## src/rtl/rocket_pkg.sv

```systemverilog
// Shared types and constants for the rocket slot arbiter.
package rocket_pkg;

   typedef logic signed [10:0] coord_t;

   typedef enum logic [1:0] {
      IDLE   = 2'd0,
      GRANT  = 2'd1,
      PAUSED = 2'd2
   } state_t;

   typedef enum logic {
      OWNER_PLAYER = 1'b0,
      OWNER_ALIEN  = 1'b1
   } owner_t;

   localparam coord_t PLAYER_X_OFFSET = 11'sd32;

endpackage

```

## src/rtl/rocket_slot_arbiter_if.sv

```systemverilog
// Fire request/grant and launch-data bundle between fire sources and the arbiter.
interface rocket_slot_arbiter_if #(parameter int NUM_SLOTS = 5);
   import rocket_pkg::*;

   logic                 playerReq;
   coord_t               playerX;
   coord_t               playerY;
   logic                 alienReq;
   coord_t               alienX;
   coord_t               alienY;
   coord_t               alienSpeed;
   logic                 playerGnt;
   logic                 alienGnt;
   logic [NUM_SLOTS-1:0] slotLoad;
   coord_t               initialX;
   coord_t               initialY;
   coord_t               initialSpeed;

   modport master (
      output playerReq, playerX, playerY, alienReq, alienX, alienY, alienSpeed,
      input  playerGnt, alienGnt, slotLoad, initialX, initialY, initialSpeed
   );

   modport slave (
      input  playerReq, playerX, playerY, alienReq, alienX, alienY, alienSpeed,
      output playerGnt, alienGnt, slotLoad, initialX, initialY, initialSpeed
   );

endinterface

```

## src/rtl/rocket_slot_arbiter_slot_pool.sv

```systemverilog
// Rocket slot busy mask, owner bits, lowest-free selection and per-owner counts.
module slot_pool
   import rocket_pkg::*;
#(
   parameter int NUM_SLOTS = 5
) (
   input  logic                 clk,
   input  logic                 resetN,
   input  logic                 alloc,
   input  owner_t               alloc_owner,
   input  logic [NUM_SLOTS-1:0] rel_mask,
   output logic [NUM_SLOTS-1:0] free_slot,
   output logic                 any_free,
   output logic [NUM_SLOTS-1:0] active,
   output logic [NUM_SLOTS-1:0] owner,
   output logic [2:0]           player_count,
   output logic [2:0]           alien_count
);

   logic [NUM_SLOTS-1:0] rel_hit;
   logic [NUM_SLOTS-1:0] alloc_mask;
   logic [2:0]           rel_player;
   logic [2:0]           rel_alien;
   logic                 alloc_player;
   logic                 alloc_alien;

   // lowest clear bit of the registered mask; zero when the pool is full
   assign free_slot    = ~active & (active + 1'b1);
   assign any_free     = ~&active;
   assign rel_hit      = rel_mask & active;
   assign alloc_mask   = alloc ? free_slot : '0;
   assign alloc_player = alloc && any_free && (alloc_owner == OWNER_PLAYER);
   assign alloc_alien  = alloc && any_free && (alloc_owner == OWNER_ALIEN);

   always_comb begin
      rel_player = '0;
      rel_alien  = '0;
      for (int i = 0; i < NUM_SLOTS; i++) begin
         if (rel_hit[i]) begin
            if (owner[i]) rel_alien = rel_alien + 3'd1;
            else          rel_player = rel_player + 3'd1;
         end
      end
   end

   always_ff @(posedge clk or negedge resetN) begin
      if (!resetN) begin
         active       <= '0;
         owner        <= '0;
         player_count <= '0;
         alien_count  <= '0;
      end else begin
         active       <= (active & ~rel_hit) | alloc_mask;
         owner        <= (owner & ~alloc_mask) | (alloc_alien ? alloc_mask : '0);
         player_count <= player_count - rel_player + {2'b00, alloc_player};
         alien_count  <= alien_count - rel_alien + {2'b00, alloc_alien};
      end
   end

endmodule

```

## src/rtl/rocket_slot_arbiter.sv

```systemverilog
// Shares the rocket slot pool between player and alien fire with quotas,
// frame cooldowns and round-robin arbitration.
//
//   state  | meaning
//   IDLE   | sample requests, pick a winner
//   GRANT  | grant/load strobe high for one cycle
//   PAUSED | allocation and cooldowns frozen, releases still honoured
module rocket_slot_arbiter
   import rocket_pkg::*;
#(
   parameter int NUM_SLOTS    = 5,
   parameter int PLAYER_MAX   = 2,
   parameter int ALIEN_MAX    = 3,
   parameter int PLAYER_CD    = 6,
   parameter int ALIEN_CD     = 3,
   parameter int PLAYER_SPEED = -128
) (
   input  logic                 clk,
   input  logic                 resetN,
   input  logic                 startOfFrame,
   input  logic                 pause,
   input  logic [NUM_SLOTS-1:0] releaseSlot,
   rocket_slot_arbiter_if.slave fire,
   output logic [NUM_SLOTS-1:0] activeSlots,
   output logic [NUM_SLOTS-1:0] slotOwner,
   output logic [2:0]           playerCount,
   output logic [2:0]           alienCount
);

   localparam coord_t PLAYER_SPEED_C = coord_t'(PLAYER_SPEED);

   state_t               state;
   owner_t               last_winner;
   logic [2:0]           player_cd;
   logic [2:0]           alien_cd;
   logic [NUM_SLOTS-1:0] free_slot;
   logic                 any_free;
   logic                 player_ok;
   logic                 alien_ok;
   logic                 take;
   logic                 win_alien;

   assign player_ok = fire.playerReq && any_free && (playerCount < 3'(PLAYER_MAX)) && (player_cd == '0);
   assign alien_ok  = fire.alienReq && any_free && (alienCount < 3'(ALIEN_MAX)) && (alien_cd == '0);
   assign take      = (state == IDLE) && !pause && (player_ok || alien_ok);
   assign win_alien = alien_ok && (!player_ok || (last_winner == OWNER_PLAYER));

   always_ff @(posedge clk or negedge resetN) begin
      if (!resetN) begin
         state <= IDLE;
      end else begin
         case (state)
            IDLE:    if (pause) state <= PAUSED;
                     else if (take) state <= GRANT;
            GRANT:   state <= pause ? PAUSED : IDLE;
            PAUSED:  if (!pause) state <= IDLE;
            default: state <= IDLE;
         endcase
      end
   end

   always_ff @(posedge clk or negedge resetN) begin
      if (!resetN) begin
         fire.playerGnt    <= 1'b0;
         fire.alienGnt     <= 1'b0;
         fire.slotLoad     <= '0;
         fire.initialX     <= '0;
         fire.initialY     <= '0;
         fire.initialSpeed <= '0;
         last_winner       <= OWNER_ALIEN;
      end else begin
         fire.playerGnt <= take && !win_alien;
         fire.alienGnt  <= take && win_alien;
         fire.slotLoad  <= take ? free_slot : '0;
         if (take && win_alien) begin
            fire.initialX     <= fire.alienX;
            fire.initialY     <= fire.alienY;
            fire.initialSpeed <= fire.alienSpeed;
         end else if (take) begin
            fire.initialX     <= fire.playerX + PLAYER_X_OFFSET;
            fire.initialY     <= fire.playerY;
            fire.initialSpeed <= PLAYER_SPEED_C;
         end else begin
            fire.initialX     <= '0;
            fire.initialY     <= '0;
            fire.initialSpeed <= '0;
         end
         // round-robin pointer only moves on a contested grant
         if (take && player_ok && alien_ok)
            last_winner <= win_alien ? OWNER_ALIEN : OWNER_PLAYER;
      end
   end

   always_ff @(posedge clk or negedge resetN) begin
      if (!resetN) begin
         player_cd <= '0;
         alien_cd  <= '0;
      end else begin
         if (take && !win_alien)
            player_cd <= 3'(PLAYER_CD);
         else if (startOfFrame && !pause && (player_cd != '0))
            player_cd <= player_cd - 3'd1;

         if (take && win_alien)
            alien_cd <= 3'(ALIEN_CD);
         else if (startOfFrame && !pause && (alien_cd != '0))
            alien_cd <= alien_cd - 3'd1;
      end
   end

   slot_pool #(
      .NUM_SLOTS (NUM_SLOTS)
   ) u_slot_pool (
      .clk          (clk),
      .resetN       (resetN),
      .alloc        (take),
      .alloc_owner  (win_alien ? OWNER_ALIEN : OWNER_PLAYER),
      .rel_mask     (releaseSlot),
      .free_slot    (free_slot),
      .any_free     (any_free),
      .active       (activeSlots),
      .owner        (slotOwner),
      .player_count (playerCount),
      .alien_count  (alienCount)
   );

endmodule

```

## src/flat_wrapper.sv

```systemverilog
// flat-port wrapper written by rule: the top's interface ports become plain ports
module rocket_slot_arbiter_flat import rocket_pkg::*;
#(
   parameter int NUM_SLOTS    = 5,
   parameter int PLAYER_MAX   = 2,
   parameter int ALIEN_MAX    = 3,
   parameter int PLAYER_CD    = 6,
   parameter int ALIEN_CD     = 3,
   parameter int PLAYER_SPEED = -128
)
  (clk, resetN, startOfFrame, pause, releaseSlot, activeSlots, slotOwner, playerCount, alienCount, fire_playerReq, fire_playerX, fire_playerY, fire_alienReq, fire_alienX, fire_alienY, fire_alienSpeed, fire_playerGnt, fire_alienGnt, fire_slotLoad, fire_initialX, fire_initialY, fire_initialSpeed);
  rocket_slot_arbiter_if #(.NUM_SLOTS(NUM_SLOTS)) fire_i ();
  input  logic clk;
  input  logic resetN;
  input  logic startOfFrame;
  input  logic pause;
  input  logic [NUM_SLOTS-1:0] releaseSlot;
  output logic [NUM_SLOTS-1:0] activeSlots;
  output logic [NUM_SLOTS-1:0] slotOwner;
  output logic [2:0] playerCount;
  output logic [2:0] alienCount;
  input wire logic [$bits(fire_i.playerReq)-1:0] fire_playerReq;
  input wire logic [$bits(fire_i.playerX)-1:0] fire_playerX;
  input wire logic [$bits(fire_i.playerY)-1:0] fire_playerY;
  input wire logic [$bits(fire_i.alienReq)-1:0] fire_alienReq;
  input wire logic [$bits(fire_i.alienX)-1:0] fire_alienX;
  input wire logic [$bits(fire_i.alienY)-1:0] fire_alienY;
  input wire logic [$bits(fire_i.alienSpeed)-1:0] fire_alienSpeed;
  output wire logic [$bits(fire_i.playerGnt)-1:0] fire_playerGnt;
  output wire logic [$bits(fire_i.alienGnt)-1:0] fire_alienGnt;
  output wire logic [$bits(fire_i.slotLoad)-1:0] fire_slotLoad;
  output wire logic [$bits(fire_i.initialX)-1:0] fire_initialX;
  output wire logic [$bits(fire_i.initialY)-1:0] fire_initialY;
  output wire logic [$bits(fire_i.initialSpeed)-1:0] fire_initialSpeed;
  assign fire_i.playerReq = fire_playerReq;
  assign fire_i.playerX = fire_playerX;
  assign fire_i.playerY = fire_playerY;
  assign fire_i.alienReq = fire_alienReq;
  assign fire_i.alienX = fire_alienX;
  assign fire_i.alienY = fire_alienY;
  assign fire_i.alienSpeed = fire_alienSpeed;
  assign fire_playerGnt = fire_i.playerGnt;
  assign fire_alienGnt = fire_i.alienGnt;
  assign fire_slotLoad = fire_i.slotLoad;
  assign fire_initialX = fire_i.initialX;
  assign fire_initialY = fire_i.initialY;
  assign fire_initialSpeed = fire_i.initialSpeed;
  rocket_slot_arbiter #(.NUM_SLOTS(NUM_SLOTS), .PLAYER_MAX(PLAYER_MAX), .ALIEN_MAX(ALIEN_MAX), .PLAYER_CD(PLAYER_CD), .ALIEN_CD(ALIEN_CD), .PLAYER_SPEED(PLAYER_SPEED)) u_core (.clk(clk), .resetN(resetN), .startOfFrame(startOfFrame), .pause(pause), .releaseSlot(releaseSlot), .fire(fire_i), .activeSlots(activeSlots), .slotOwner(slotOwner), .playerCount(playerCount), .alienCount(alienCount));
endmodule
```

## config.mk

```make
export PLATFORM = asap7
export DESIGN_NAME = rocket_slot_arbiter_flat
export DESIGN_NICKNAME = d
export VERILOG_FILES = /design/src/rtl/rocket_pkg.sv /design/src/rtl/rocket_slot_arbiter_if.sv /design/src/rtl/rocket_slot_arbiter_slot_pool.sv /design/src/rtl/rocket_slot_arbiter.sv /design/src/flat_wrapper.sv
export SDC_FILE = /design/constraint.sdc
export NUM_CORES = 1
export LEC_CHECK = 0
export BUFFER_PORTS_ARGS = -buffer_cell BUFx2_ASAP7_75t_R
export CORE_MARGIN = 0.75
export CORE_UTILIZATION = 33
export CORNER = TC
export DETAILED_ROUTE_END_ITERATION = 8
export MAX_ROUTING_LAYER = M5
export PLACE_DENSITY_LB_ADDON = 0.3
export SLEW_MARGIN = 0
export SYNTH_ARGS = -nofsm -noshare
export SYNTH_HDL_FRONTEND = slang
export SYNTH_HIERARCHICAL = 1
export SYNTH_MINIMUM_KEEP_SIZE = 0
export SYNTH_SLANG_ARGS = --single-unit
```

## constraint.sdc

```tcl
# times in ps, capacitances in fF
create_clock -name clk -period 646 [get_ports clk]
set_input_delay 32.3 -clock clk [delete_from_list [all_inputs] [get_ports clk]]
set_output_delay 32.3 -clock clk [all_outputs]
set_load 1 [all_outputs]
```

==> flow_results.org <==
** GRT
- Total GRT Usage :: around a tenth
- Total congestion overflow after global routing :: 0
- The number of global-route vias before repair came to approximately 3,600.
- Pin count of the biggest net entering global routing :: 35
- Global-route wire length before repair :: about 1600 um

** Power
- For this design the static power due to leakage is between 0.04 and 0.05 uW.
- P per Cell Area :: around 5000 nW/um^2
- The worst-case IR drop observed on VDD is 1.599 mV.

** Drt
- Wire segments on M3 add up to approximately 470 um in the final route.
- Before antenna repair, the detailed router went through 4 iterations.
- Post-detailed-route count of antenna-violating nets :: 0
- After detailed routing, the average wire length per cell comes to 1.592 um.
- The detailed router put a total of roughly 400 um of wire on M2.
- Initial drt markers :: roughly 130
- After detailed routing, the number of remaining DRC violations is 0.
- The routed design uses between 100 and 150 um of M4 wire.
- Ratio of routed vias to standard cells :: ~5.8
- Total Wirelength :: 1019 um
- Detailed-route via count :: about 3,700

** STA
- Worst Skew :: between 3 and 4 ps
- Once routing completed, OpenROAD measured the worst setup slack at between 100 and 150 ps.
- The worst pin sits at a relative slew slack of 32.21%.
- The final-report max-slew violation count came to 0.
- Period utilisation layout :: between 70 and 80%
- At the pin with the least slew margin, the transition time is between 200 and 250 ps.
- Setup repair after global routing left no endpoint under its margin.
- The number of hold violations in the final report is 0.
- Maximum frequency from static timing analysis :: 1.957 GHz
- Final setup vio count :: 0
- Setup total negative slack on the finished layout was measured at 0 ps.
- For the finished layout, the period the worst path requires is around 510 ps.

** Finish
- Final standard cell area without fillers :: between 60 and 70 um^2
- After the last flow step, the layout net total stands at between 600 and 700.
- Fraction of final layout cells with drive strength greater than 1 :: around 44%
- The number of antenna diodes in the final layout is 0.
- Commonest non-fill, non-tap cell in the layout :: BUFx2_ASAP7_75t_R
- Layout Area Growth over Synthesis :: 41.02%
- Highest-count cells in the layout ignoring fill and taps :: BUFx2_ASAP7_75t_R (182), INVx1_ASAP7_75t_R (78), DFFASRHQNx1_ASAP7_75t_R (65), TIEHIx1_ASAP7_75t_R (65), AO32x1_ASAP7_75t_R (24)

** Status
- The run finished with clean final reports.

** Clock network
- Number of sinks on the clock net :: 65
- Clock tree root driver cell :: BUFx4_ASAP7_75t_R
- The H-tree generated during clock tree synthesis spans 3 levels.
- Clock-pin slew was measured on the worst setup and hold paths at roughly 21 ps.
- Counting along the longest clock path gives a buffer depth of 2.
- Number of buffers inserted during clock tree synthesis :: 9
- Insertion delay of the later-clocked pin in the worst-skew pair :: just over 60 ps
- TritonCTS built the clock tree.

** Placed design
- Setup slack after placement :: about 140 ps
- Weighted congestion reported at the end of routability-driven placement :: 0.5878
- The wire-length estimate of the detail-placed layout is about 760 um.
- After detailed placement, the total cell area comes to 59.06 um^2.
- IO buf count :: 121

** Critical path
- Crit-path most repeated cell :: FAx1_ASAP7_75t_R
- Startpoint type of the worst setup path :: flop
- Maximum single-stage delay on the critical path :: a little over 90 ps
- The signal on the critical path passes through INVx1 -> NAND2x1 -> OR2x2 -> FAx1 -> FAx1 -> XNOR2x1 -> NAND2x1 -> FAx1 -> XNOR2x2 -> XNOR2x2.
- STA classifies the critical path endpoint as a flop.
- Top delay family on crit path :: adder cells
- Crit path buf inv count :: 1
- Data on the critical path is required at its endpoint by approximately 700 ps.
- For the worst setup path, the data arrival time is around 560 ps.
- Critical-path top delay cell :: DFFASRHQNx1_ASAP7_75t_R
- Of all nets on the critical path, the largest fanout is 9.
- Category of the most critical setup path :: reg -> reg

** Logic synthesis
- Among all flip-flop cells after synthesis, the most frequent one is DFFASRHQNx1_ASAP7_75t_R.
- Post-synthesis sequential area ratio :: approximately 53%
- FF+latch count, synth :: 65
- Of all flip-flops after synthesis, the portion carrying an async set or reset was 100.0%.
- In the synthesized netlist, the number of instances is between 300 and 400.
- In this run the mean area of a mapped cell was 0.1507 um^2.
- Post-Synthesis Cell Area :: 46.28 um^2
- For this run, the number of Yosys warnings is 34.
- Library cells used by synthesis :: 32

** Floorplanning
- In this run the standard cell core region covers about 140 um^2.
- FP Rows :: 43
- I/O Pins :: around 120
- Effective utilization at floorplan :: 33.71%
- The die covers 178.0 um^2.
- Die width :: roughly 13 um
- Die extent in y :: approximately 13 um

** Job
- Max-Cap Viols :: 0

** Worst hold path
- The tightest min-delay check is of the in -> reg type.
Yosys cell counts (all sizes together), types with 6 or more instances:
| master | n | share of area [%] |
|---|---|---|
| OA21 | 8 | 1.8 |
| XNOR2 | 14 | 5.0 |
| AND3 | 18 | 3.5 |
| BUF | 14 | 3.2 |
| AO21 | 12 | 2.3 |
| NAND2 | 11 | 2.1 |
| DFFASRHQN | 65 | 53 |
| FA | 6 | 2.6 |
| NOR2 | 9 | 1.7 |
| AO32 | 24 | 6.0 |
| AND2 | 17 | 3.2 |
| INV | 78 | 7.4 |
per-layer routing:
metal,share of wire (%),global-route usage [%],vias to the layer above
M7,0,-,-
M6,0,-,0
M5,3.8,2.430,0
M4,11,3.037,55
M3,46,13.42,257
M2,40,16.66,1982
M1,-,-,1386
worst paths after layout:
path	from	endpoint	slack, ps	depth (start not counted)
worst max-delay path	u_core/u_slot_pool/active[0]$_DFF_PN0_	u_core/u_slot_pool/player_count[2]$_DFF_PN0_	135	10
worst min-delay path	fire_alienSpeed[0]	u_core/fire.initialSpeed[0]$_DFF_PN0_	5	3
worst max register to register	u_core/u_slot_pool/active[0]$_DFF_PN0_	u_core/u_slot_pool/player_count[2]$_DFF_PN0_	135	10
worst min register to register	u_core/u_slot_pool/alien_count[0]$_DFF_PN0_	u_core/u_slot_pool/alien_count[0]$_DFF_PN0_	59	1
max in group asynchronous	resetN	u_core/last_winner$_DFFE_PN1P_	493	3
min in group asynchronous	resetN	u_core/u_slot_pool/active[0]$_DFF_PN0_	9	2
worst min-delay path, delay by kind of cell:
kind,cells,cell delay [ps]
buffers and inverters,2,32
AND/OR/NAND/NOR,1,19
through the flow:
stage	cells	hold WS, ps	utilization, %	power (uW)
floorplan	370	5.632	-	206.2
global placement	565	49.62	43.02	232.7
detailed placement	565	49.47	43.02	234.0
CTS	638	1.664	47.42	330.0
global route	640	0.5205	47.53	341.8
finish	640	4.984	47.53	327.5
registers in the layout, indices dropped and copies added (netlist names), 5 cells and up:
signal	count
u_core/u_slot_pool/owner	5
u_core/fire.slotLoad	5
u_core/u_slot_pool/active	5
u_core/fire.initialY	11
u_core/fire.initialX	11
u_core/fire.initialSpeed	11
power by group:
group,switching [uW],internal (uW),total [uW]
sequential,17.1,104,121
clock,40.2,50.2,90.5
combinational,53.2,62.8,116
timing repair:
| item | CTS | global route |
|---|---|---|
| hold buffers | 58 | 2 |
| setup buffers | 0 | 0 |
| hold endpoints to repair | 70 | 2 |
| gates resized for setup | 0 | 0 |
kinds of logic after synthesis:
kind of cell | count (synthesis) | share of synthesized area [%]
fa+ha+maj | 6 | 2.647
compound gates | 50 | 11.94
other cells | 2 | 0.1890
xor+xnor | 18 | 6.364
flops | 65 | 53.25
simple gates | 74 | 15.06
buf+inv | 92 | 10.55
cell type report:
class,count,area [um^2]
Timing Repair Buffer,183,13.37
Inverter,78,3.412
Tie cell,65,2.843
Tap cell,86,2.508
Sequential cell,65,24.64
Multi-Input combinational cell,148,16.66
Clock inverter,1,0.07290
Clock buffer,14,1.750
Fill cell,704,72.04
No activity file was read; power rests on OpenSTA's default activity.
